**src/rtl/mux_scan_sequencer.sv**
```systemverilog
// ============================================================================
// mux_scan_sequencer
//   Steps the 4:1 mux selects round-robin over a,b,c,d, samples F on each
//   channel and hands the assembled 4-bit frame out over valid/ready.
//   Optional: define MUX_SCAN_PARITY_EN to add the frame_par output.
// Revision: 1.0 - initial release
// ============================================================================
`timescale 1ns/1ps
`default_nettype none

module mux_scan_sequencer #(
  parameter int unsigned DWELL  = 4,
  parameter int unsigned SETTLE = 1
) (
  input  logic       clk,
  input  logic       rst_n,
  input  logic       start,
  input  logic       continuous,
  input  logic       F,
  output logic       s1,
  output logic       s2,
  output logic [3:0] frame,
  output logic       frame_valid,
  input  logic       frame_ready,
`ifdef MUX_SCAN_PARITY_EN
  output logic       frame_par,
`endif
  output logic       busy
);

  typedef enum logic [1:0] {
    ST_IDLE = 2'd0,
    ST_SCAN = 2'd1,
    ST_HOLD = 2'd2
  } state_t;

  localparam logic [7:0] C_CNT_LAST = 8'(DWELL - 1);
  localparam logic [7:0] C_CNT_SMP  = 8'(SETTLE);

  state_t     state_q;
  logic [1:0] ch_q;
  logic [7:0] cnt_q;
  logic [3:0] shadow_q;
  logic [3:0] shadow_d;

  // Merge the current-edge sample so the frame load on the last dwell cycle
  // sees it even when SETTLE == DWELL-1.
  always_comb begin
    shadow_d = shadow_q;
    if ((state_q == ST_SCAN) && (cnt_q == C_CNT_SMP)) begin
      shadow_d[ch_q] = F;
    end
  end

  always_ff @(posedge clk or negedge rst_n) begin
    if (!rst_n) begin
      state_q     <= ST_IDLE;
      ch_q        <= 2'd0;
      cnt_q       <= 8'd0;
      shadow_q    <= 4'd0;
      s1          <= 1'b0;
      s2          <= 1'b0;
      frame       <= 4'd0;
      frame_valid <= 1'b0;
      busy        <= 1'b0;
`ifdef MUX_SCAN_PARITY_EN
      frame_par   <= 1'b0;
`endif
    end else begin
      case (state_q)
        ST_IDLE: begin
          if (start) begin
            state_q <= ST_SCAN;
            ch_q    <= 2'd0;
            cnt_q   <= 8'd0;
            s1      <= 1'b0;
            s2      <= 1'b0;
            busy    <= 1'b1;
          end
        end

        ST_SCAN: begin
          shadow_q <= shadow_d;
          if (cnt_q == C_CNT_LAST) begin
            cnt_q <= 8'd0;
            if (ch_q == 2'd3) begin
              // Selects stay at 11 through HOLD; only ch rewinds.
              frame       <= shadow_d;
              frame_valid <= 1'b1;
              ch_q        <= 2'd0;
              state_q     <= ST_HOLD;
`ifdef MUX_SCAN_PARITY_EN
              frame_par   <= ^shadow_d;
`endif
            end else begin
              ch_q     <= ch_q + 2'd1;
              {s1, s2} <= ch_q + 2'd1;
            end
          end else begin
            cnt_q <= cnt_q + 8'd1;
          end
        end

        ST_HOLD: begin
          if (frame_valid && frame_ready) begin
            frame_valid <= 1'b0;
            ch_q        <= 2'd0;
            cnt_q       <= 8'd0;
            s1          <= 1'b0;
            s2          <= 1'b0;
            if (continuous) begin
              state_q <= ST_SCAN;
            end else begin
              state_q <= ST_IDLE;
              busy    <= 1'b0;
            end
          end
        end

        default: begin
          state_q <= ST_IDLE;
          busy    <= 1'b0;
        end
      endcase
    end
  end

endmodule

`default_nettype wire
```
**config.mk**
```make
export PLATFORM = asap7
export DESIGN_NAME = mux_scan_sequencer
export DESIGN_NICKNAME = d
export VERILOG_FILES = /design/src/rtl/mux_scan_sequencer.sv
export SDC_FILE = /design/constraint.sdc
export NUM_CORES = 1
export LEC_CHECK = 0
export ABC_AREA = 1
export ABC_CLOCK_PERIOD_IN_PS = 350
export BUFFER_PORTS_ARGS = -buffer_cell BUFx2_ASAP7_75t_R
export CORE_UTILIZATION = 55
export CORNER = TC
export CTS_CLUSTER_SIZE = 14
export DETAILED_ROUTE_END_ITERATION = 8
export PLACE_DENSITY = 0.84
export SLEW_MARGIN = 20
export SYNTH_ARGS = -nofsm -noshare
export SYNTH_HDL_FRONTEND = slang
export SYNTH_SLANG_ARGS = --single-unit
```
**constraint.sdc**
```tcl
# times in ps, capacitances in fF
create_clock -name clk -period 350 [get_ports clk]
set_clock_uncertainty 15 [all_clocks]
set_input_delay 0 -clock clk [delete_from_list [all_inputs] [get_ports clk]]
set_output_delay 0 -clock clk [all_outputs]
set_load 2 [all_outputs]
```
==> metrics.md, run 1 <==
| Metric | Value |
|---|---|
| Outcome | finished, final reports clean |
| Fin crit period | ~290 ps |
| Rel. slew slack | between 60% and 70% |
| Later-pin clock latency in the skew report | about 50 ps |
| Post-route clock period utilization | 83.7% |
| CTS root buffer | BUFx2 |
| RSZ-0062 raised after global routing | false |
| HP Class | in -> async |
| Register area share after synthesis | ~40% |
| Largest net degree at the start of global routing | 25 |
| P_sw | slightly below 30 uW |
| Slew Limit Fails | 0 |
| CTS tree | done |
| Total power per unit cell area | 3930 nW/um^2 |
| Total iterations of the first detailed-routing run | 3 |
| Full die area | ~70 sq um |
| Gr usage total | under 10% |
| Flop pwr share | 60.4% |
| Startpoint types | register |
| Row cnt | 23 |
| # H-tree levels | 1 |
| CP endpoint kind | register |
| Chip width | 8.38 um |
| # IOs | 14 |
| TritonCTS Sinks | 24 |
| First-pass GRT wire length | ~630 um |
| Initial Util | a little under three fifths |
| Mean cell area of the mapped netlist | 0.144 sq um |
| Worst Path Required | 367 ps |
| Max clock buf depth | 2 |
| Die Y | about 8.4 um |
| Netlist cell types | 25 |
| Netlist area before placement | 22.4 sq um |
| Worst Reg-to-Reg Cells | 7 |
| Drt drc | 0 |
| Dpl hpwl | ~300 um |
| Worst-case vdd ir drop | around 1600 uV |
| Syn Inst Count | roughly 160 |
| Starting DRT DRC Count | 15 |
| Critical setup path kind | reg -> reg |
| Switching share of power | between 20 and 30% |
| Arrival @ worst endpoint | just over 300 ps |
| Drt wl/cell | ~1.4 um |
| Pint | roughly 76 uW |
| Area Overhead vs Synth | 19.9% |
| Antenna Nets Post-Route | 0 |
| Setup-failing EPs final | 0 |
| Commonest non-fill, non-tap cell in the layout | BUFx2 |
| Leakage power | 22.8 nW |
| Overflow after GRT | 0 |
| DR vias/cell | roughly 5.5 |
| Fraction of layout cells with a size suffix above 1 | approximately 35% |
| Total CTS buffers | 3 |
| CP Max Fanout | 7 |
| Vias | approximately 1400 |
| Port bufs | 13 |
| Core area | 39.2 sq um |
| FF-to-FF Start | state_q[1] |
| Setup TNS | 0 ps |
| Clk pin slew, worst setup/hold paths | 39 ps |
| Vias in the first global route | 1434 |
| DRT Wirelength | around 370 um |
| Dpl ws | between 60 and 70 ps |
| Logic gate share of total power | 9.3% |
| Slew at the pin closest to its max-slew limit | about 110 ps |
| Reg2Reg Setup Slack | 57 ps |
| Clock share of power | a little under a third |
| Highest-count cells in the layout ignoring fill and taps | BUFx2 (31), DFFASRHQNx1 (24), TIEHIx1 (24) |
| Max Clk Rate | around 3400 MHz |
| #FFs+latches synth | 24 |
| # resized after CTS | 0 |
| Final hold viol count | 0 |
| Worst r2r dst | frame[2] |
| Max Cap Viol | 0 |
| Setup ws final | about 57 ps |
| GPL Wtd Cong | between 0.5 and 0.6 |
| Synthesis Warnings | 1 |
| # diodes | 0 |
| Nets | 216 |
cell usage after synthesis:
master	count	share of area, %
AND2x2	4	1.6
AND2x4	2	1.3
AND3x1	6	2.3
AO21x1	7	2.7
AO22x1	2	1.2
AOI21x1	7	3.6
BUFx6f	1	0.65
DFFASRHQNx1	24	41
INVx1	19	3.7
INVx2	1	0.26
INVx3	2	0.65
INVx4	3	1.2
NAND2x1	10	3.9
NAND2x2	12	7.8
NAND3x1	4	2.9
NOR2x1	13	5.1
NOR2x2	7	4.6
NOR3x1	1	0.72
OA21x2	3	1.4
OAI21x1	17	8.9
OAI22x1	1	0.65
OR2x2	4	1.6
OR3x1	1	0.39
TIEHIx1	1	0.20
XOR2x2	3	2.1
logic make-up after synthesis:
kind of cell    after synthesis  synth area share (%)
other cells                   1                 0.195
compound gates               37                  18.4
simple gates                 64                  32.1
flops                        24                  40.7
xor+xnor                      3                  2.15
buf+inv                      26                  6.45
worst max-delay path by stage:
stage                     startpoint        to
after floorplan           state_q[0]  frame[0]
after global placement    state_q[1]  frame[0]
after detailed placement  state_q[1]  frame[1]
after CTS                 state_q[1]  frame[2]
after global routing      state_q[1]  frame[2]
final                     state_q[1]  frame[2]
stage by stage:
step	utilization, %	hold WS, ps	power, mW	instances	area (sq um)
finish	68.4	3.36	0.105	254	26.8
global route	68.4	6.49	0.109	254	26.8
CTS	68.4	3.44	0.106	254	26.8
detailed placement	65.1	5.50	0.0733	236	25.5
global placement	65.1	5.09	0.0732	236	25.5
floorplan	-	-36.2	0.0703	178	23.4
worst max-delay path, stage by stage (launching register included):
cell and delay [ps]:
DFFASRHQNx1 94, NAND2x2 46, NOR2x2 36, INVx4 16, NOR2x2 18, AOI21x1 19
OAI21x1 16, NAND2x2 13
final cells by class:
type | count | area [sq um]
tap | 46 | 1.34
clock buffer | 3 | 0.219
multi-input combinational | 104 | 11.8
inverter | 25 | 1.30
fill | 188 | 12.4
sequential | 24 | 9.10
timing repair buffer | 28 | 2.04
tie | 24 | 1.05
per-layer routing:
layer | global-route usage [%] | routed length [um] | vias to the layer above | share of wire [%]
M1 | - | - | 572 | -
M2 | 14.3 | 127 | 769 | 35
M3 | 16.9 | 210 | 45 | 57
M4 | 1.74 | 19 | 13 | 5.2
M5 | 1.95 | 9 | 0 | 2.5
M6 | 0 | 0 | 0 | 0
M7 | 0 | 0 | - | 0
flip-flops by register name, summed over array words and instances, names as in the netlist:
signal,count
ch_q,2
s1,1
state_q,2
frame_valid,1
frame,4
busy,1
s2,1
shadow_q,4
cnt_q,8
what timing repair did:
action                                 in CTS  in global routing
hold buffers                               15                  0
endpoints found under the hold margin      36                  0
setup buffers                               0                  0
power by group through the flow:
stage,Sequential [mW],Combinational [mW],Clock (mW)
floorplan,0.0659,0.00431,0
global placement,0.0660,0.00717,0
detailed placement,0.0660,0.00733,0
CTS,0.0636,0.00971,0.0325
global route,0.0636,0.0105,0.0346
finish,0.0637,0.00981,0.0320
No activity file was read; power rests on OpenSTA's default activity.
==> run 2, diff against run 1 <==
Settings changed: ABC_CLOCK_PERIOD_IN_PS 350 to 245, CORE_UTILIZATION 55 to 54, PLACE_DENSITY 0.84 to 0.86.
Clock period 350 ps to 245 ps, I/O delays scaled along.
==> run 2 against run 1 <==
  * The flow now finishes with violations (setup timing)
  * Utilization up 8.8 points
  * Combinational power up 44%
  * Count of clock-buffer cells in the layout unchanged
  * Critical path depth up 2
  * Sequential share of layout area down 4.1 points
  * Clock power up 43%
  * Global-route usage up 0.37 points
  * Critical path type unchanged
  * Highest routed layer unchanged
==> metrics.md, run 2 (synthesized netlist as in run 1, its figures left out) <==
| Metric | Value |
|---|---|
| Antenna Nets Post-Route | 0 |
| Failing checks | setup timing |
| Chip width | between 8 and 9 um |
| Overflow after GRT | 0 |
| Arrival @ worst endpoint | approximately 280 ps |
| Post-route clock period utilization | 107% |
| Dpl hpwl | around 300 um |
| Slew at the pin closest to its max-slew limit | around 110 ps |
| CTS root buffer | BUFx2 |
| Top flop regs | cnt_q: 8 flops, frame: 4 flops, shadow_q: 4 flops |
| Core area | approximately 40 sq um |
| Routed length on M4 | between 30 and 40 um |
| Clk pin slew, worst setup/hold paths | between 30 and 40 ps |
| Vias | roughly 1600 |
| Total iterations of the first detailed-routing run | 3 |
| Setup ws final | -17.6 ps |
| Startpoint types | register |
| Gr usage total | under 10% |
| Critical setup path kind | reg -> reg |
| Leakage power | about 30 nW |
| # IOs | 14 |
| Vias in the first global route | 1542 |
| # diodes | 0 |
| Row cnt | 23 |
| Area Overhead vs Synth | 36.5% |
| Total power per unit cell area | slightly below 5000 nW/um^2 |
| Register with the most flip-flops | cnt_q |
| Nets | between 200 and 250 |
| Fraction of layout cells with a size suffix above 1 | between 40% and 50% |
| Initial Util | between 50% and 60% |
| Max FFs per register | 8 |
| Total CTS buffers | 3 |
| CP max-delay cell | DFFASRHQNx1 |
| Crit-path cells | BUFx3 -> NAND2x1 -> INVx1 -> NAND2x1 -> AND2x4 -> NAND2x2 -> NOR2x2 -> NAND2x2 -> OAI21x1 |
| Drt wl/cell | roughly 1.5 um |
| Setup-failing EPs final | 16 |
| Highest-count cells in the layout ignoring fill and taps | BUFx2 (30), DFFASRHQNx1 (24), TIEHIx1 (24), BUFx3 (24), INVx1 (19) |
| Rel. slew slack | about two thirds |
| Slew Limit Fails | 0 |
| Outcome | complete, but fails checks |
| M3 WL | 251 um |
| Largest net degree at the start of global routing | 25 |
| Worst path max stage delay | between 70 and 80 ps |
| HP Class | in -> reg |
| Final Core Density | between 70% and 80% |
| Top Metal Used | M5 |
| DRT M2 WL | 147 um |
| RSZ-0062 raised after global routing | true |
| TritonCTS Sinks | 24 |
| Max Cap Viol | 0 |
| Dpl ws | -21.5 ps |
| GPL Wtd Cong | 0.524 |
| Later-pin clock latency in the skew report | 48 ps |
| Die Y | 8.44 um |
| CP Max Fanout | 6 |
| Commonest non-fill, non-tap cell in the layout | BUFx2 |
| Worst-case vdd ir drop | between 2000 and 2500 uV |
| Final hold viol count | 0 |
| Fin crit period | ~260 ps |
| # H-tree levels | 1 |
| First-pass GRT wire length | 678 um |
| CTS tree | done |
| Drt drc | 0 |
| DRT Wirelength | about 440 um |
| CP endpoint kind | register |
| Tot Pwr | around 150 uW |
| Worst Path Required | 258 ps |
| Max clock buf depth | 2 |
| Max Clk Rate | approximately 3800 MHz |
| Starting DRT DRC Count | 27 |
| Port bufs | 13 |
| Full die area | between 70 and 80 sq um |
| DR vias/cell | approximately 5.7 |
run 2: cell types whose count changed in the layout (fill, tap and decap cells not counted), moves of 2 or more:
cell / delta
NAND3x2: +4
BUFx3: +24
NAND3x1: -4
BUFx6f: +6
AND3x1: -2
AND3x2: +2
run 2: worst max-delay path: cells and delay by family (launching register included):
| kind | cells | cell delay, ps |
|---|---|---|
| flip-flops | 1 | 70 |
| buffers and inverters | 2 | 39 |
| AO/OA/AOI/OAI | 1 | 9 |
| AND/OR/NAND/NOR | 6 | 107 |
run 2: report_power, final:
part	total, mW	internal [mW]	switching [mW]
Combinational	0.0141	0.00544	0.00865
Sequential	0.0909	0.0903	0.000604
Clock	0.0456	0.0129	0.0327
Total	0.151	0.109	0.0420
run 2: area by class of cell:
cell class / count / area (sq um)
multi-input cells: 104 / 12.6
flip-flops and latches: 24 / 9.10
fillers: 162 / 9.03
repair buffers: 57 / 4.94
well taps: 46 / 1.34
inverters: 25 / 1.30
tie cells: 24 / 1.05
clock buffers: 3 / 0.219
run 2: metrics by stage:
step	TNS (ps)	std cells	hold WS (ps)	cell area [sq um]
after floorplan	-131	178	-36.2	23.4
after global placement	-99.3	256	4.65	27.3
after detailed placement	-154	256	4.89	27.3
after CTS	-75.4	277	2.31	29.1
after global routing	-293	283	4.84	30.5
final	-148	283	1.07	30.5
run 2: path summary, 6_finish.rpt:
kind,from,slack [ps],endpoint,cells after the start
max reg2reg,state_q[1],-18,ch_q[0],9
max,state_q[1],-18,ch_q[0],9
min reg2reg,s1,41,s1,1
min,start,1,busy,6
min in group asynchronous,rst_n,8,frame_valid,5
max in group asynchronous,rst_n,175,ch_q[1],5
run 2: layer usage:
metal  vias up  GRT usage [%]
M1         626              -
M2         904           16.3
M3          84           17.0
M7           -              0
M6           0              0
M5           0           1.89
M4           7           1.44
run 2: timing repair:
item / CTS / global route
setup buffers: 4 / 6
setup endpoints to repair: 16 / 21
gates resized for setup: 4 / 13
pin swaps: 6 / 9
hold endpoints to repair: 36 / 0
hold buffers: 14 / 0
==> run 3, diff against run 2 <==
Settings changed: HOLD_SLACK_MARGIN set to 3.0.
==> run 3 against run 2 <==
  * Worst hold slack better by 3.4 ps
  * The flow still finishes with violations (setup timing)
  * Critical path depth is the same
  * Clock power barely moved
  * Maximum frequency about the same
  * Flip-flop and latch count is the same
  * First-iteration DRC count rose by 19%
  * Non-clock buffer count up 1
  * Die area is the same
  * Count of clock-buffer cells in the layout unchanged
==> metrics.md, run 3 (synthesized netlist as in run 1, its figures left out) <==
| Metric | Value |
|---|---|
| # diodes | 0 |
| Outcome | complete, but fails checks |
| Die Y | between 8 and 9 um |
| GPL Wtd Cong | between 0.5 and 0.6 |
| CP endpoint kind | register |
| Final std cells w/o fill | roughly 280 |
| Worst-case vdd ir drop | 2020 uV |
| Initial Util | a little under three fifths |
| Fin crit period | approximately 260 ps |
| CTS root buffer | BUFx2 |
| Post-route clock period utilization | 107% |
| Clock share of power | a little under a third |
| Post-route design area | 30.6 sq um |
| Row cnt | 23 |
| Max Cap Viol | 0 |
| Area Overhead vs Synth | 36.8% |
| Overflow after GRT | 0 |
| Failing checks | setup timing |
| Dpl ws | -21.5 ps |
| Logic gate share of total power | 9.5% |
| Rel. slew slack | between 60 and 70% |
| HP Class | in -> reg |
| Flop pwr share | 60.2% |
| CP max-delay cell | DFFASRHQNx1 |
| CTS tree | done |
| CP Max Fanout | 6 |
| Drt drc | 0 |
| Total CTS buffers | 3 |
| Leakage power | 30.7 nW |
| Cell Area, Placed | around 27 sq um |
| Max Clk Rate | ~3800 MHz |
| Fraction of layout cells with a size suffix above 1 | 46.2% |
| Chip width | 8.44 um |
| Vias | between 1500 and 2000 |
| DR vias/cell | 5.70 |
| Register with the most flip-flops | cnt_q |
| Drt wl/cell | around 1.5 um |
| RSZ-0062 raised after global routing | true |
| Crit-path cells | BUFx3 -> NAND2x1 -> INVx1 -> NAND2x1 -> AND2x4 -> NAND2x2 -> NOR2x2 -> NAND2x2 -> OAI21x1 |
| Startpoint types | register |
| Arrival @ worst endpoint | 276 ps |
| First-pass GRT wire length | 679 um |
| Clk pin slew, worst setup/hold paths | between 30 and 40 ps |
| Gr usage total | between 7 and 8% |
| DRT Wirelength | roughly 440 um |
| Cells after DPL | 256 |
| Core area | 39.6 sq um |
| Starting DRT DRC Count | 32 |
| Slew at the pin closest to its max-slew limit | 105 ps |
| Dpl hpwl | between 300 and 400 um |
| Commonest non-fill, non-tap cell in the layout | BUFx2 |
| Final hold viol count | 0 |
| Vias in the first global route | 1545 |
| Max clock buf depth | 2 |
| Antenna Nets Post-Route | 0 |
| Switching share of power | 27.9% |
| Setup-failing EPs final | 16 |
| Worst Path Required | ~260 ps |
| Critical setup path kind | reg -> reg |
| TritonCTS Sinks | 24 |
| Setup ws final | -17.6 ps |
| Top flop regs | cnt_q: 8 flops, frame: 4 flops, shadow_q: 4 flops |
| # H-tree levels | 1 |
| Total iterations of the first detailed-routing run | 3 |
| P_sw | about 42 uW |
| Worst path max stage delay | approximately 70 ps |
| Max FFs per register | 8 |
| Slew Limit Fails | 0 |
| # IOs | 14 |
| Later-pin clock latency in the skew report | 48 ps |
| Nets | about 250 |
| Total power per unit cell area | 4930 nW/um^2 |
| Pint | 109 uW |
| Largest net degree at the start of global routing | 25 |
| Highest-count cells in the layout ignoring fill and taps | BUFx2 (31), DFFASRHQNx1 (24), TIEHIx1 (24), BUFx3 (24), INVx1 (19) |
| Final Core Density | between 70% and 80% |
| Port bufs | 13 |
| Full die area | ~71 sq um |
==> run 3: final cells by class <==
cell class	count	area (sq um)
Tap cell	46	1.34
Tie cell	24	1.05
Multi-Input combinational cell	104	12.6
Fill cell	163	8.95
Timing Repair Buffer	58	5.02
Clock buffer	3	0.219
Inverter	25	1.30
Sequential cell	24	9.10
==> run 3: through the flow <==
stage	power [mW]	setup TNS [ps]	hold slack, ps
floorplan	0.100	-131	-36.2
global placement	0.104	-99.3	4.65
detailed placement	0.105	-154	4.89
CTS	0.150	-75.4	3.75
global route	0.154	-293	6.29
finish	0.151	-148	4.45
==> run 3: worst paths after layout <==
path / from / to / slack (ps) / depth (start not counted)
max: state_q[1] / ch_q[0] / -18 / 9
min: continuous / state_q[0] / 4 / 6
max reg2reg: state_q[1] / ch_q[0] / -18 / 9
min reg2reg: s1 / s1 / 41 / 1
max in group asynchronous: rst_n / ch_q[1] / 175 / 5
min in group asynchronous: rst_n / frame_valid / 8 / 5
==> run 3: critical path, delay by kind of cell (launching register included) <==
family / cells / cell delay [ps]
AO/OA/AOI/OAI: 1 / 9
AND/OR/NAND/NOR: 6 / 107
buffers and inverters: 2 / 39
flip-flops: 1 / 70
==> run 3: what timing repair did <==
action                                  in CTS  in global routing
endpoints found under the setup margin      16                 21
setup buffers                                4                  6
hold buffers                                15                  0
endpoints found under the hold margin       36                  0
gates resized for setup                      4                 13
pin swaps                                    6                  9
==> run 3: power groups by stage <==
| stage | registers, mW | clock network (mW) | logic, mW |
|---|---|---|---|
| 4_1_cts | 0.0909 | 0.0454 | 0.0140 |
| 5_1_grt | 0.0909 | 0.0478 | 0.0152 |
| 3_3_place_gp | 0.0942 | 0 | 0.0102 |
| 3_5_place_dp | 0.0942 | 0 | 0.0103 |
| 6_report | 0.0909 | 0.0457 | 0.0144 |
| 2_1_floorplan | 0.0942 | 0 | 0.00608 |
==> run 3: per-layer routing <==
| metal | wire length (um) | share of wire [%] | track usage [%] |
|---|---|---|---|
| M7 | 0 | 0 | 0 |
| M6 | 0 | 0 | 0 |
| M5 | 6 | 1.4 | 1.89 |
| M4 | 33 | 7.5 | 1.44 |
| M3 | 252 | 58 | 17.1 |
| M2 | 147 | 34 | 16.3 |
